Note: the PDK is modified. The flow below ran on IHP SG13G2 with a modified .lib file, in which the cells' delays, pin capacitances and power were randomly rescaled. The results are therefore not those of the original IHP SG13G2. The other PDK files (.lef, .gds, wire RC) are unchanged.

## config.mk

```make
export PLATFORM = ihp-sg13g2
export DESIGN_NAME = spi_sclk_engine
export DESIGN_NICKNAME = d
export VERILOG_FILES = /design/src/rtl/spi_sclk_engine.sv
export SDC_FILE = /design/constraint.sdc
export NUM_CORES = 1
export LEC_CHECK = 0
export ABC_CLOCK_PERIOD_IN_PS = 3000
export BUFFER_PORTS_ARGS = -buffer_cell sg13g2_buf_4
export CORE_MARGIN = 24
export CORE_UTILIZATION = 45
export DETAILED_ROUTE_END_ITERATION = 16
export LIB_FILES = /design/modified/sg13g2_stdcell_typ_1p20V_25C.lib
export PLACE_DENSITY = 0.65
export SLEW_MARGIN = 20
export SYNTH_ARGS = -nofsm -noshare
export SYNTH_HDL_FRONTEND = slang
export SYNTH_SLANG_ARGS = --single-unit
export TNS_END_PERCENT = 1
```

## constraint.sdc

```tcl
create_clock -name i_sys_clk -period 3 [get_ports i_sys_clk]
set_input_delay 0.3 -clock i_sys_clk [delete_from_list [all_inputs] [get_ports i_sys_clk]]
set_output_delay 0.3 -clock i_sys_clk [all_outputs]
set_load 0.05 [all_outputs]
```

## src/rtl/spi_sclk_engine.sv

```systemverilog
// SPI master frame timing engine: chip-select setup/hold, SCLK generation and
// per-bit shift/sample strobes for one frame of a programmable bit count.
module spi_sclk_engine #(
   parameter int DIV_WIDTH = 8,
   parameter int CNT_WIDTH = 6,
   parameter int DLY_WIDTH = 4
) (
   input  logic                 i_sys_clk,
   input  logic                 i_rst,
   input  logic [DIV_WIDTH-1:0] i_divider,
   input  logic                 i_cpol,
   input  logic                 i_cpha,
   input  logic [CNT_WIDTH-1:0] i_num_bits,
   input  logic [DLY_WIDTH-1:0] i_cs_setup,
   input  logic [DLY_WIDTH-1:0] i_cs_hold,
   input  logic                 i_start,
   input  logic                 i_abort,
   output logic                 o_busy,
   output logic                 o_done,
   output logic                 o_cs_n,
   output logic                 o_sclk,
   output logic                 o_shift,
   output logic                 o_sample
);

   typedef enum logic [1:0] {
      S_IDLE  = 2'd0,
      S_SETUP = 2'd1,
      S_RUN   = 2'd2,
      S_HOLD  = 2'd3
   } state_t;

   state_t               r_state;
   logic [DIV_WIDTH-1:0] r_div;
   logic [DIV_WIDTH-1:0] r_cnt;
   logic [CNT_WIDTH-1:0] r_nbits;
   logic [DLY_WIDTH-1:0] r_setup;
   logic [DLY_WIDTH-1:0] r_hold;
   logic [DLY_WIDTH-1:0] r_dly;
   logic [CNT_WIDTH:0]   r_edge;
   logic                 r_cpol;
   logic                 r_cpha;
   logic                 r_busy;
   logic                 r_done;
   logic                 r_cs_n;
   logic                 r_sclk;
   logic                 r_shift;
   logic                 r_sample;

   logic                 w_tick;
   logic [CNT_WIDTH:0]   w_next_edge;
   logic                 w_last_edge;
   logic                 w_leading;

   // w_tick marks the final sys_clk cycle of the current SCLK half-period.
   assign w_tick      = (r_cnt == r_div);
   assign w_next_edge = r_edge + (CNT_WIDTH+1)'(1);
   assign w_last_edge = (w_next_edge == {r_nbits, 1'b0});
   assign w_leading   = w_next_edge[0];

   // Frame sequencer: state, counters, latched configuration and all outputs.
   always_ff @(posedge i_sys_clk) begin
      if (i_rst) begin
         r_state  <= S_IDLE;
         r_div    <= '0;
         r_cnt    <= '0;
         r_nbits  <= '0;
         r_setup  <= '0;
         r_hold   <= '0;
         r_dly    <= '0;
         r_edge   <= '0;
         r_cpol   <= 1'b0;
         r_cpha   <= 1'b0;
         r_busy   <= 1'b0;
         r_done   <= 1'b0;
         r_cs_n   <= 1'b1;
         r_sclk   <= i_cpol;
         r_shift  <= 1'b0;
         r_sample <= 1'b0;
      end else begin
         r_done   <= 1'b0;
         r_shift  <= 1'b0;
         r_sample <= 1'b0;
         if ((r_state != S_IDLE) && i_abort) begin
            r_state <= S_IDLE;
            r_cs_n  <= 1'b1;
            r_sclk  <= r_cpol;
            r_busy  <= 1'b0;
            r_cnt   <= '0;
            r_dly   <= '0;
            r_edge  <= '0;
         end else begin
            r_cnt <= ((r_state == S_IDLE) || w_tick) ? '0 : r_cnt + DIV_WIDTH'(1);
            case (r_state)
               S_IDLE: begin
                  r_sclk <= i_cpol;
                  if (i_start && !i_abort && (i_num_bits != '0)) begin
                     r_div   <= i_divider;
                     r_cpol  <= i_cpol;
                     r_cpha  <= i_cpha;
                     r_nbits <= i_num_bits;
                     r_setup <= i_cs_setup;
                     r_hold  <= i_cs_hold;
                     r_dly   <= '0;
                     r_edge  <= '0;
                     r_state <= S_SETUP;
                     r_cs_n  <= 1'b0;
                     r_busy  <= 1'b1;
                     r_shift <= ~i_cpha;
                  end
               end
               S_SETUP: begin
                  // Leaving SETUP coincides with SCLK edge 1 (always a leading edge).
                  if (w_tick) begin
                     if (r_dly == r_setup) begin
                        r_state  <= S_RUN;
                        r_sclk   <= ~r_sclk;
                        r_edge   <= (CNT_WIDTH+1)'(1);
                        r_sample <= ~r_cpha;
                        r_shift  <= r_cpha;
                     end else begin
                        r_dly <= r_dly + DLY_WIDTH'(1);
                     end
                  end
               end
               S_RUN: begin
                  if (w_tick) begin
                     r_sclk <= ~r_sclk;
                     r_edge <= w_next_edge;
                     if (w_leading) begin
                        r_sample <= ~r_cpha;
                        r_shift  <= r_cpha;
                     end else begin
                        r_sample <= r_cpha;
                        r_shift  <= ~r_cpha & ~w_last_edge;
                     end
                     if (w_last_edge) begin
                        r_state <= S_HOLD;
                        r_dly   <= '0;
                     end
                  end
               end
               S_HOLD: begin
                  if (w_tick) begin
                     if (r_dly == r_hold) begin
                        r_state <= S_IDLE;
                        r_cs_n  <= 1'b1;
                        r_busy  <= 1'b0;
                        r_done  <= 1'b1;
                     end else begin
                        r_dly <= r_dly + DLY_WIDTH'(1);
                     end
                  end
               end
               default: begin
                  r_state <= S_IDLE;
                  r_cs_n  <= 1'b1;
                  r_busy  <= 1'b0;
                  r_sclk  <= r_cpol;
               end
            endcase
         end
      end
   end

   assign o_busy   = r_busy;
   assign o_done   = r_done;
   assign o_cs_n   = r_cs_n;
   assign o_sclk   = r_sclk;
   assign o_shift  = r_shift;
   assign o_sample = r_sample;

endmodule

```

## ihp-sg13g2_excerpts/config.mk

```make
# From ihp-sg13g2/config.mk (excerpt)
# A value set with ?= is a default, which the design's own settings replace.
export DONT_USE_CELLS += \
sg13g2_lgcp_1 \
sg13g2_sighold \
sg13g2_slgcp_1 \
sg13g2_dfrbp_2
export IO_PLACER_V ?= Metal2
export IO_PLACER_H ?= Metal3
export CORE_MARGIN ?= 17.5
export PLACE_DENSITY ?= 0.65
export MIN_ROUTING_LAYER    ?= Metal2
export MAX_ROUTING_LAYER    ?= Metal5
```

## ihp-sg13g2_excerpts/tech.lef

```lef
# From ihp-sg13g2/lef/sg13g2_tech.lef (excerpt)
LAYER Metal1
  TYPE ROUTING ;
  DIRECTION HORIZONTAL ;
  PITCH 0.42 ;
  WIDTH 0.16 ;
END Metal1
LAYER Metal2
  TYPE ROUTING ;
  DIRECTION VERTICAL ;
  PITCH 0.48 ;
  WIDTH 0.20 ;
END Metal2
LAYER Metal3
  TYPE ROUTING ;
  DIRECTION HORIZONTAL ;
  PITCH 0.42 ;
  WIDTH 0.20 ;
END Metal3
LAYER Metal4
  TYPE ROUTING ;
  DIRECTION VERTICAL ;
  PITCH 0.48 ;
  WIDTH 0.20 ;
END Metal4
LAYER Metal5
  TYPE ROUTING ;
  DIRECTION HORIZONTAL ;
  PITCH 0.42 ;
  WIDTH 0.20 ;
END Metal5
# From ihp-sg13g2/lef/sg13g2_stdcell.lef (excerpt)
SITE CoreSite
  CLASS CORE ;
  SIZE 0.48 BY 3.78 ;
END CoreSite
```

## ihp-sg13g2_excerpts/setRC.tcl

```tcl
# From ihp-sg13g2/setRC.tcl (excerpt)
# Resistance in kohm and capacitance in pF, per um of wire. Final timing uses extracted values instead.
set_layer_rc -layer Metal2 -resistance 2.53519E-03 -capacitance 1.69121E-04
set_layer_rc -layer Metal3 -resistance 1.54329E-03 -capacitance 1.82832E-04
set_layer_rc -layer Metal4 -resistance 6.31424E-04 -capacitance 1.66454E-04
set_layer_rc -layer Metal5 -resistance 6.84051E-04 -capacitance 8.57431E-05
set_wire_rc -signal -resistance 2.07259E-03 -capacitance 1.73072E-04
set_wire_rc -clock -resistance 2.48603E-03 -capacitance 1.44812E-04
```

## ihp-sg13g2_excerpts/modified/cells.lib

```liberty
/* Modified .lib (not the original IHP SG13G2 values) */
/* An excerpt, not the whole library; the values are the modified ones that the flow read. It holds,
   for a selection of cell families, the type with the most total area after synthesis. It also
   covers part of the worst setup path after synthesis. Some of that path's arcs have their delay
   table, with only the index points near the path's slews and loads. Where several tables fit an
   arc's edges, the slowest sets its delay; tables that set no delay on this path are left out.
   Further tables are examples, with their first few index points only. Everything else is left out.
   */
/* /design/modified/sg13g2_stdcell_typ_1p20V_25C.lib (modified) */
library (sg13g2_stdcell_typ_1p20V_25C) {
  delay_model : table_lookup;
  capacitive_load_unit (1,pf);
  leakage_power_unit : "1pW";
  time_unit : "1ns";
  voltage_unit : "1V";
  input_threshold_pct_fall : 50;
  input_threshold_pct_rise : 50;
  nom_voltage : 1.2;
  output_threshold_pct_fall : 50;
  output_threshold_pct_rise : 50;
  slew_lower_threshold_pct_fall : 20;
  slew_lower_threshold_pct_rise : 20;
  slew_upper_threshold_pct_fall : 80;
  slew_upper_threshold_pct_rise : 80;
  power_lut_template (POWER_7x7ds1) {
    variable_1 : input_transition_time;
    variable_2 : total_output_net_capacitance;
  }
  lu_table_template (TIMING_DELAY_7x7ds1) {
    variable_1 : input_net_transition;
    variable_2 : total_output_net_capacitance;
  }
  power_lut_template (passive_POWER_7x1ds1) {
    variable_1 : input_transition_time;
  }
  cell (sg13g2_a21oi_1) {
    area : 9.072;
    cell_leakage_power : 111.043;
    pin (Y) {
      direction : "output";
      function : "!((A1*A2)+B1)";
      internal_power () {
        related_pin : "B1";
        rise_power (POWER_7x7ds1) {
          index_1 ("0.0186, 0.0966, 0.174");
          index_2 ("0.001, 0.0234, 0.039");
          values ( \
            "0.00149925, 0.00179838, 0.00177079", \
            "0.00145951, 0.00163201, 0.00166412", \
            "0.00156246, 0.00158083, 0.00162061" \
          );
        }
      }
    }
    pin (A1) {
      direction : "input";
      capacitance : 0.0029235;
    }
    pin (A2) {
      direction : "input";
      capacitance : 0.00295801;
    }
    pin (B1) {
      direction : "input";
      capacitance : 0.00279194;
    }
  }
  cell (sg13g2_a21oi_2) {
    area : 14.5152;
    pin (Y) {
      direction : "output";
      function : "!((A1*A2)+B1)";
      timing () {
        related_pin : "A2";
        timing_sense : negative_unate;
        timing_type : combinational;
        cell_rise (TIMING_DELAY_7x7ds1) {
          index_1 ("0.0186, 0.0966, 0.174");
          index_2 ("0.001, 0.0468");
          values ( \
            "0.0861822, 0.313872", \
            "0.132747, 0.369867", \
            "0.159764, 0.416908" \
          );
        }
      }
    }
    pin (A1) {
      direction : "input";
      capacitance : 0.00563865;
    }
    pin (A2) {
      direction : "input";
      capacitance : 0.00589787;
    }
    pin (B1) {
      direction : "input";
      capacitance : 0.00547091;
    }
  }
  cell (sg13g2_and2_1) {
    area : 9.072;
    cell_leakage_power : 64.6767;
    pin (X) {
      direction : "output";
      function : "(A*B)";
      timing () {
        related_pin : "A";
        timing_sense : positive_unate;
        timing_type : combinational;
        cell_rise (TIMING_DELAY_7x7ds1) {
          index_1 ("0.0186, 0.0966, 0.174");
          index_2 ("0.001, 0.0234");
          values ( \
            "0.0822089, 0.167502", \
            "0.122124, 0.208624", \
            "0.148318, 0.235842" \
          );
        }
      }
    }
    pin (A) {
      direction : "input";
      capacitance : 0.00294937;
    }
    pin (B) {
      direction : "input";
      capacitance : 0.0029419;
    }
  }
  cell (sg13g2_buf_4) {
    area : 14.5152;
    cell_leakage_power : 266.51;
    pin (X) {
      direction : "output";
      function : "A";
      timing () {
        related_pin : "A";
        timing_sense : positive_unate;
        timing_type : combinational;
        cell_fall (TIMING_DELAY_7x7ds1) {
          index_1 ("0.0186, 0.0966");
          index_2 ("0.001, 0.0936");
          values ( \
            "0.0999114, 0.202634", \
            "0.159752, 0.264088" \
          );
        }
      }
    }
    pin (A) {
      direction : "input";
      capacitance : 0.00318385;
    }
  }
  cell (sg13g2_dfrbpq_1) {
    area : 48.9888;
    cell_leakage_power : 352.256;
    pin (Q) {
      direction : "output";
      function : "IQ";
      timing () {
        related_pin : "CLK";
        timing_sense : non_unate;
        timing_type : rising_edge;
        cell_rise (TIMING_DELAY_7x7ds1) {
          index_1 ("0.0186, 0.0966");
          index_2 ("0.001, 0.0234");
          values ( \
            "0.148496, 0.210478", \
            "0.184189, 0.246717" \
          );
        }
      }
    }
    pin (CLK) {
      direction : "input";
      capacitance : 0.00324053;
      internal_power () {
        rise_power (passive_POWER_7x1ds1) {
          index_1 ("0.0186, 0.0966, 0.174");
          values ( \
            "0.00983165, 0.00948784, 0.00951134" \
          );
        }
      }
    }
    pin (D) {
      direction : "input";
      capacitance : 0.00166096;
    }
    pin (RESET_B) {
      direction : "input";
      capacitance : 0.00595139;
    }
    ff (IQ,IQN) {
      clear : "RESET_B'";
      clocked_on : "CLK";
      next_state : "D";
    }
  }
  cell (sg13g2_inv_1) {
    area : 5.4432;
    cell_leakage_power : 30.2415;
    pin (Y) {
      direction : "output";
      function : "!(A)";
      timing () {
        related_pin : "A";
        timing_sense : negative_unate;
        timing_type : combinational;
        cell_rise (TIMING_DELAY_7x7ds1) {
          index_1 ("0.0186, 0.0966");
          index_2 ("0.001, 0.0234");
          values ( \
            "0.0292019, 0.120554", \
            "0.0565634, 0.180878" \
          );
        }
      }
    }
    pin (A) {
      direction : "input";
      capacitance : 0.00263805;
    }
  }
  cell (sg13g2_mux2_1) {
    area : 18.144;
    cell_leakage_power : 197.071;
    pin (X) {
      direction : "output";
      function : "(!S*A0)+(S*A1)";
      timing () {
        related_pin : "S";
        timing_sense : negative_unate;
        timing_type : combinational;
        when : "(A0 * !A1)";
        cell_fall (TIMING_DELAY_7x7ds1) {
          index_1 ("0.0186, 0.0966, 0.174");
          index_2 ("0.001, 0.0234");
          values ( \
            "0.223157, 0.329541", \
            "0.276907, 0.383175", \
            "0.311158, 0.417236" \
          );
        }
      }
    }
    pin (A0) {
      direction : "input";
      capacitance : 0.00247469;
    }
    pin (A1) {
      direction : "input";
      capacitance : 0.0025673;
    }
    pin (S) {
      direction : "input";
      capacitance : 0.00449478;
    }
  }
  cell (sg13g2_nand2_1) {
    area : 7.2576;
    cell_leakage_power : 39.8103;
    pin (Y) {
      direction : "output";
      function : "!(A*B)";
      internal_power () {
        related_pin : "B";
        rise_power (POWER_7x7ds1) {
          index_1 ("0.0186, 0.0966");
          index_2 ("0.001, 0.0234, 0.039");
          values ( \
            "0.00210997, 0.00226955, 0.00224286", \
            "0.00194495, 0.00212231, 0.00212793" \
          );
        }
      }
    }
    pin (A) {
      direction : "input";
      capacitance : 0.00253962;
    }
    pin (B) {
      direction : "input";
      capacitance : 0.00262075;
    }
  }
  cell (sg13g2_nand3_1) {
    area : 9.072;
    pin (Y) {
      direction : "output";
      function : "!(A*B*C)";
      timing () {
        related_pin : "C";
        timing_sense : negative_unate;
        timing_type : combinational;
        cell_fall (TIMING_DELAY_7x7ds1) {
          index_1 ("0.0186, 0.0966");
          index_2 ("0.001, 0.0234, 0.039");
          values ( \
            "0.0560081, 0.188663, 0.279734", \
            "0.081235, 0.219288, 0.310847" \
          );
        }
      }
    }
    pin (A) {
      direction : "input";
      capacitance : 0.0025342;
    }
    pin (B) {
      direction : "input";
      capacitance : 0.00264835;
    }
    pin (C) {
      direction : "input";
      capacitance : 0.00262167;
    }
  }
  cell (sg13g2_nor2_1) {
    area : 7.2576;
    cell_leakage_power : 59.7049;
    pin (Y) {
      direction : "output";
      function : "!(A+B)";
    }
    pin (A) {
      direction : "input";
      capacitance : 0.00349678;
    }
    pin (B) {
      direction : "input";
      capacitance : 0.00335692;
    }
  }
  cell (sg13g2_nor2_2) {
    area : 10.8864;
    pin (Y) {
      direction : "output";
      function : "!(A+B)";
      timing () {
        related_pin : "A";
        timing_sense : negative_unate;
        timing_type : combinational;
        cell_rise (TIMING_DELAY_7x7ds1) {
          index_1 ("0.0186, 0.0966, 0.174, 0.3294");
          index_2 ("0.001, 0.0234");
          values ( \
            "0.0539706, 0.145498", \
            "0.0859375, 0.18755", \
            "0.102189, 0.2202", \
            "0.121439, 0.271922" \
          );
        }
      }
    }
    pin (A) {
      direction : "input";
      capacitance : 0.00667382;
    }
    pin (B) {
      direction : "input";
      capacitance : 0.00644497;
    }
  }
  cell (sg13g2_o21ai_1) {
    area : 9.072;
    cell_leakage_power : 88.648;
    pin (Y) {
      direction : "output";
      function : "!((A1+A2)*B1)";
      timing () {
        related_pin : "A2";
        timing_sense : negative_unate;
        timing_type : combinational;
        cell_fall (TIMING_DELAY_7x7ds1) {
          index_1 ("0.0966, 0.174, 0.3294");
          index_2 ("0.001, 0.0234, 0.039");
          values ( \
            "0.0550577, 0.148492, 0.205706", \
            "0.0662387, 0.173934, 0.23386", \
            "0.0794656, 0.214904, 0.282045" \
          );
        }
      }
    }
    pin (A1) {
      direction : "input";
      capacitance : 0.0032704;
    }
    pin (A2) {
      direction : "input";
      capacitance : 0.00324038;
    }
    pin (B1) {
      direction : "input";
      capacitance : 0.00311334;
    }
  }
  cell (sg13g2_or3_1) {
    area : 12.7008;
    cell_leakage_power : 63.4;
    pin (X) {
      direction : "output";
      function : "(A+B+C)";
    }
    pin (A) {
      direction : "input";
      capacitance : 0.00262017;
    }
    pin (B) {
      direction : "input";
      capacitance : 0.00255291;
    }
    pin (C) {
      direction : "input";
      capacitance : 0.00242711;
    }
  }
  cell (sg13g2_or4_1) {
    area : 14.5152;
    pin (X) {
      direction : "output";
      function : "(A+B+C+D)";
      timing () {
        related_pin : "C";
        timing_sense : positive_unate;
        timing_type : combinational;
        cell_fall (TIMING_DELAY_7x7ds1) {
          index_1 ("0.0186, 0.0966");
          index_2 ("0.001, 0.0234, 0.039");
          values ( \
            "0.247695, 0.376787, 0.439061", \
            "0.285879, 0.415923, 0.477944" \
          );
        }
      }
    }
    pin (A) {
      direction : "input";
      capacitance : 0.00261373;
    }
    pin (B) {
      direction : "input";
      capacitance : 0.00252212;
    }
    pin (C) {
      direction : "input";
      capacitance : 0.00248903;
    }
    pin (D) {
      direction : "input";
      capacitance : 0.00240611;
    }
  }
  cell (sg13g2_tiehi) {
    area : 7.2576;
    cell_leakage_power : 27.8717;
    pin (L_HI) {
      direction : "output";
      function : "1";
    }
  }
  cell (sg13g2_xor2_1) {
    area : 14.5152;
    cell_leakage_power : 99.8012;
    pin (X) {
      direction : "output";
      function : "(A^B)";
      timing () {
        related_pin : "A";
        timing_sense : non_unate;
        timing_type : combinational;
        cell_rise (TIMING_DELAY_7x7ds1) {
          index_1 ("0.0186, 0.0966");
          index_2 ("0.001, 0.0234");
          values ( \
            "0.0692969, 0.224987", \
            "0.103061, 0.264045" \
          );
        }
      }
    }
    pin (A) {
      direction : "input";
      capacitance : 0.00597508;
    }
    pin (B) {
      direction : "input";
      capacitance : 0.00534103;
    }
  }
}
```

# results with the modified .lib
# --- Cells and area after synthesis, for the excerpt's cell types ---
synth_cells_by_type:
  columns: ["cell", "count", "total_area_um2"]
  rows:
  - ["dfrbpq_1", 51, 2498.4]
  - ["nand2_1", 68, 493.5]
  - ["a21oi_1", 38, 344.7]
  - ["xor2_1", 16, 232.2]
  - ["nor2_1", 23, 166.9]
  - ["o21ai_1", 12, 108.9]
  - ["nand3_1", 11, 99.8]
  - ["mux2_1", 5, 90.7]
  - ["buf_4", 6, 87.1]
  - ["a21oi_2", 4, 58.1]
  - ["and2_1", 6, 54.4]
  - ["inv_1", 10, 54.4]
  - ["or3_1", 2, 25.4]
  - ["or4_1", 1, 14.5]
  - ["nor2_2", 1, 10.9]
  - ["tiehi", 1, 7.3]
  - ["other types (19)", 75, 879.8]
  - ["all cells", 330, 5227.1]

# --- Cell delays on the worst setup path before layout ---
# Ideal clock, no wire load.
synth_launch:
  path_kind: "flip-flop to flip-flop"
  launch_clock_arrival_ns: 0.0000
synth_path_arcs:
  columns: ["cell", "arc", "edges", "in_slew_ns", "fanout", "load_cap_pF", "cell_delay_ns", "t_out_ns"]
  rows:
  - ["dfrbpq_1", "CLK->Q", "rise->rise", 0.0000, 6, 0.0199, 0.1921, 0.1921]
  - ["nand3_1", "C->Y", "rise->fall", 0.0852, 5, 0.0187, 0.1859, 0.3781]
  - ["nor2_2", "A->Y", "fall->rise", 0.1729, 4, 0.0137, 0.1690, 0.5470]
  - ["mux2_1", "S->X", "rise->fall", 0.1224, 1, 0.0029, 0.2972, 0.8442]
  - ["a221oi_1", "B2->Y", "fall->rise", 0.0572, 3, 0.0096, 0.3352, 1.1794]
  - ["o21ai_1", "A2->Y", "rise->fall", 0.3185, 1, 0.0030, 0.0908, 1.2702]
  - ["buf_4", "A->X", "fall->fall", 0.0579, 7, 0.0223, 0.1539, 1.4240]
  - ["or4_1", "C->X", "fall->fall", 0.0529, 1, 0.0058, 0.2923, 1.7164]
  - ["a21oi_2", "A2->Y", "fall->rise", 0.0761, 1, 0.0016, 0.1238, 1.8402]
synth_path_end:
  t_arrival_ns: 1.8402
  required_time_ns: 2.8750
  path_slack_ns: 1.0347

# results with the modified .lib
==> impl_metrics.yaml <==
clock_network:
  ctsResizeCount: 0
  cts_made_buffers: 9
  cts_setup_buffers: 0
  cts_htree_levels: 3
  clk_pin_slew_ns: 0.09
  clk_latency_ns: 0.40
  hold_buffers: 0
  cts_tree: "done"
  ctsRootBufferMaster: "buf_4"
  clkSinkCount: 51
  clk_path_buf_depth: 2
timing:
  timing.hold.ws_ns: 0.1287
  tns_ns: 0
  rsz0062_at_grt: "no"
  finalHoldViolCount: 0
  report.final.slew_viol_count: 0
  max_slew_margin: 0.8163
  worst_pin_slew_ns: 0.4607
  drv_fanout: 0
  setup_viol: 0
  fin_worst_skew_ns: 0.01087
  period_minus_slack_ns: 2.437
  fin_crit_sh: 0.8122
  clock.fmax_mhz: 410.4
setup_path:
  critPathKind: "reg2reg"
  startpoint_type: "flip-flop"
  setup.worst_path.end_class: "flip-flop"
  r2r_slack_ns: 0.56
  rr_startpoint: "r_edge[0]$_SDFFE_PP0P_"
  cp_max_fo: 7
  crit_path_start: "r_edge[0]$_SDFFE_PP0P_"
  crit_end: "r_dly[3]$_SDFFE_PP0P_"
  worstPathRequired_ns: 3.27
  reg2reg_depth: 8
  critical_path_arrival_ns: 2.70
  r2r_end: "r_dly[3]$_SDFFE_PP0P_"
die:
  dieArea_sq_um: 24270
  start_util: 0.4764
  rows: 27
  die_h_um: 155.8
  nWellTaps: 0
  fp.coreArea_sq_um: 10970
  dieWidth_um: 155.8
  ios: 34
min_path:
  hp-class: "in2reg"
cells_and_area:
  synthToLayoutAreaGrowth_pct: 18.05
  stdcell_count: 426
  final_nets: 451
  antenna_cells: 0
  drive_gt1_frac: 0.1291
  regArea_sq_um: 2498
  multi_input_comb_area_sq_um: 2428
  fill_cells: 633
logic_synthesis:
  ys_seq_area_frac: 0.4780
  yosysUniqueCellTypes: 35
  ys_seq_elements: 51
  synthCells: 330
  synth_top_area_frac: 0.4780
  synth_top_area_cell: "dfrbpq_1"
  synth_ff_type: "dfrbpq_1"
  synth_compound_area_frac: 0.1284
  synthXorXnorAreaFrac: 0.07498
  synthMuxAreaShare: 0.02117
  avgSynthCellArea_sq_um: 15.84
  ys_top_cells_by_area: "dfrbpq_1, nand2_1, a21oi_1"
  synth_common_cells: "nand2_1, dfrbpq_1, a21oi_1"
  synthSimpleGateAreaFrac: 0.2399
  synth_comb_area_leader: "simple AND/OR/NAND/NOR gates"
  synth_area_sq_um: 5227
  yosysMostFrequentCell: "nand2_1"
  yosys_warnings: 1
grt:
  gr-total-overflow: 0
  grtUsageTotal: 0.05521
  first_global_vias: 2509
  grt_start_max_net_pins: 9
  antenna_found_initial: 0
  grt_pass1_wl_um: 15190
detailed_routing:
  route.metal3.wl_um: 4247
  drt-initial-drc-count: 104
  wl_metal4_um: 347
  metal2_length_um: 4793
  via_count: 2408
  viasPerCell: 5.653
  drtAntennaViolNets: 0
  drt_pass1_iterations: 4
  route.detailed.drc: 0
  routedWlPerCell_um: 22.04
  routed_wl_um: 9388
pwr:
  powerDensity_nw_per_um2: 262.6
  p_switching_mw: 0.4722
  clock_power_share: 0.175
  p_leak_nw: 170.5
  combPwrFrac: 0.252
  seq_power_share: 0.574
  ir_worst_vdd_mv: 2.590
  p_int_mw: 1.148
  swShare: 0.2913
  totalPowerFinal_mw: 1.621
placed_design:
  place.gp.congestion: 0.4865
  dp_cells: 412
  port_buffers: 33
  dp_hpwl_um: 7483
flow_run:
  maxCapViolCount: 0
run_status:
  status: "finished clean"
[how the worst min path moves through the flow]
| stage | end | slack (ns) | cells past startpoint | from |
|---|---|---|---|---|
| after floorplan | r_cnt[0]$_SDFF_PP0_ | 0.30 | 1 | r_cnt[0]$_SDFF_PP0_ |
| after detailed placement | r_cpol$_SDFFE_PP0P_ | 0.33 | 2 | r_cpol$_SDFFE_PP0P_ |
| after CTS | r_hold[2]$_SDFFE_PP0P_ | 0.11 | 3 | i_cs_hold[2] |
| after global placement | r_cpol$_SDFFE_PP0P_ | 0.32 | 2 | r_cpol$_SDFFE_PP0P_ |
| after global routing | r_hold[2]$_SDFFE_PP0P_ | 0.09 | 3 | i_cs_hold[2] |
| final | r_hold[2]$_SDFFE_PP0P_ | 0.13 | 3 | i_cs_hold[2] |
[layer usage]
layer   share of wire  global-route usage  vias up
Metal1              -                   -     1293
Metal2           0.51              0.1367     1058
Metal3           0.45             0.08890       57
Metal4          0.037           0.0005663        0
Metal5              0                   0        -
[area by class of cell]
type	instances	share of cell area
repair buffers	52	0.09997
inverters	10	0.008821
clock buffers	14	0.03293
flip-flops and latches	51	0.4049
multi-input cells	248	0.3934
tie cells	51	0.05998
[power groups by stage]
stage / combinational [mW] / clock, mW / sequential (mW)
floorplan: 0.303 / 0 / 0.956
global placement: 0.401 / 0 / 0.950
detailed placement: 0.405 / 0 / 0.952
CTS: 0.409 / 0.294 / 0.930
global route: 0.456 / 0.316 / 0.936
finish: 0.408 / 0.283 / 0.930
[cell usage in the layout (no fill, tap or decap), types with 2 or more instances in the layout]
cell type	n
a21o_1	4
tiehi	51
and2_1	6
mux2_1	5
or2_1	2
nor4_1	5
inv_1	10
nand4_1	7
xnor2_1	11
buf_4	47
buf_1	19
a22oi_1	6
and4_1	2
dfrbpq_1	51
a21oi_2	4
nor2b_1	3
nand3_1	11
a21oi_1	38
nand2_1	68
nor2_1	23
or3_1	2
xor2_1	16
nor3_1	3
o21ai_1	12
nand2b_1	6
a221oi_1	3
nand3b_1	5
[cells by family (layout without fill, tap and decap cells)]
group / count (synthesis) / count (layout)
AOI/OAI and AO/OA: 67 / 67
xor gates and xnor gates: 27 / 27
buffers and inverters: 30 / 76
DFF: 51 / 51
muxes: 6 / 6
other: 1 / 51
and+or+nand+nor: 148 / 148
[worst max-delay path, cell delays in order (launching register included)]
cell and delay (ns):
dfrbpq_1 0.25, buf_1 0.25, and3_1 0.24, nand2_2 0.09, or3_1 0.24, a221oi_1 0.45, o21ai_1 0.29, or4_1 0.37
a21oi_2 0.13
[stage by stage]
step                        util  worst slack [ns]  instance area (sq um)
after CTS                 0.5623            0.5873                   6171
final                     0.5623            0.5633                   6171
after detailed placement  0.5438            0.6410                   5968
after global placement    0.5438            0.6796                   5968
after global routing      0.5623            0.3848                   6171
after floorplan                -             1.035                   5590
[state kept, by name, summed over array words and instances, names as in the netlist]
register	count
o_busy	1
o_cs_n	1
o_done	1
o_sample	1
o_sclk	1
o_shift	1
r_cnt	8
r_cpha	1
r_cpol	1
r_div	8
r_dly	4
r_edge	7
r_hold	4
r_nbits	6
r_setup	4
r_state	2
No activity file was read; power rests on OpenSTA's default activity.
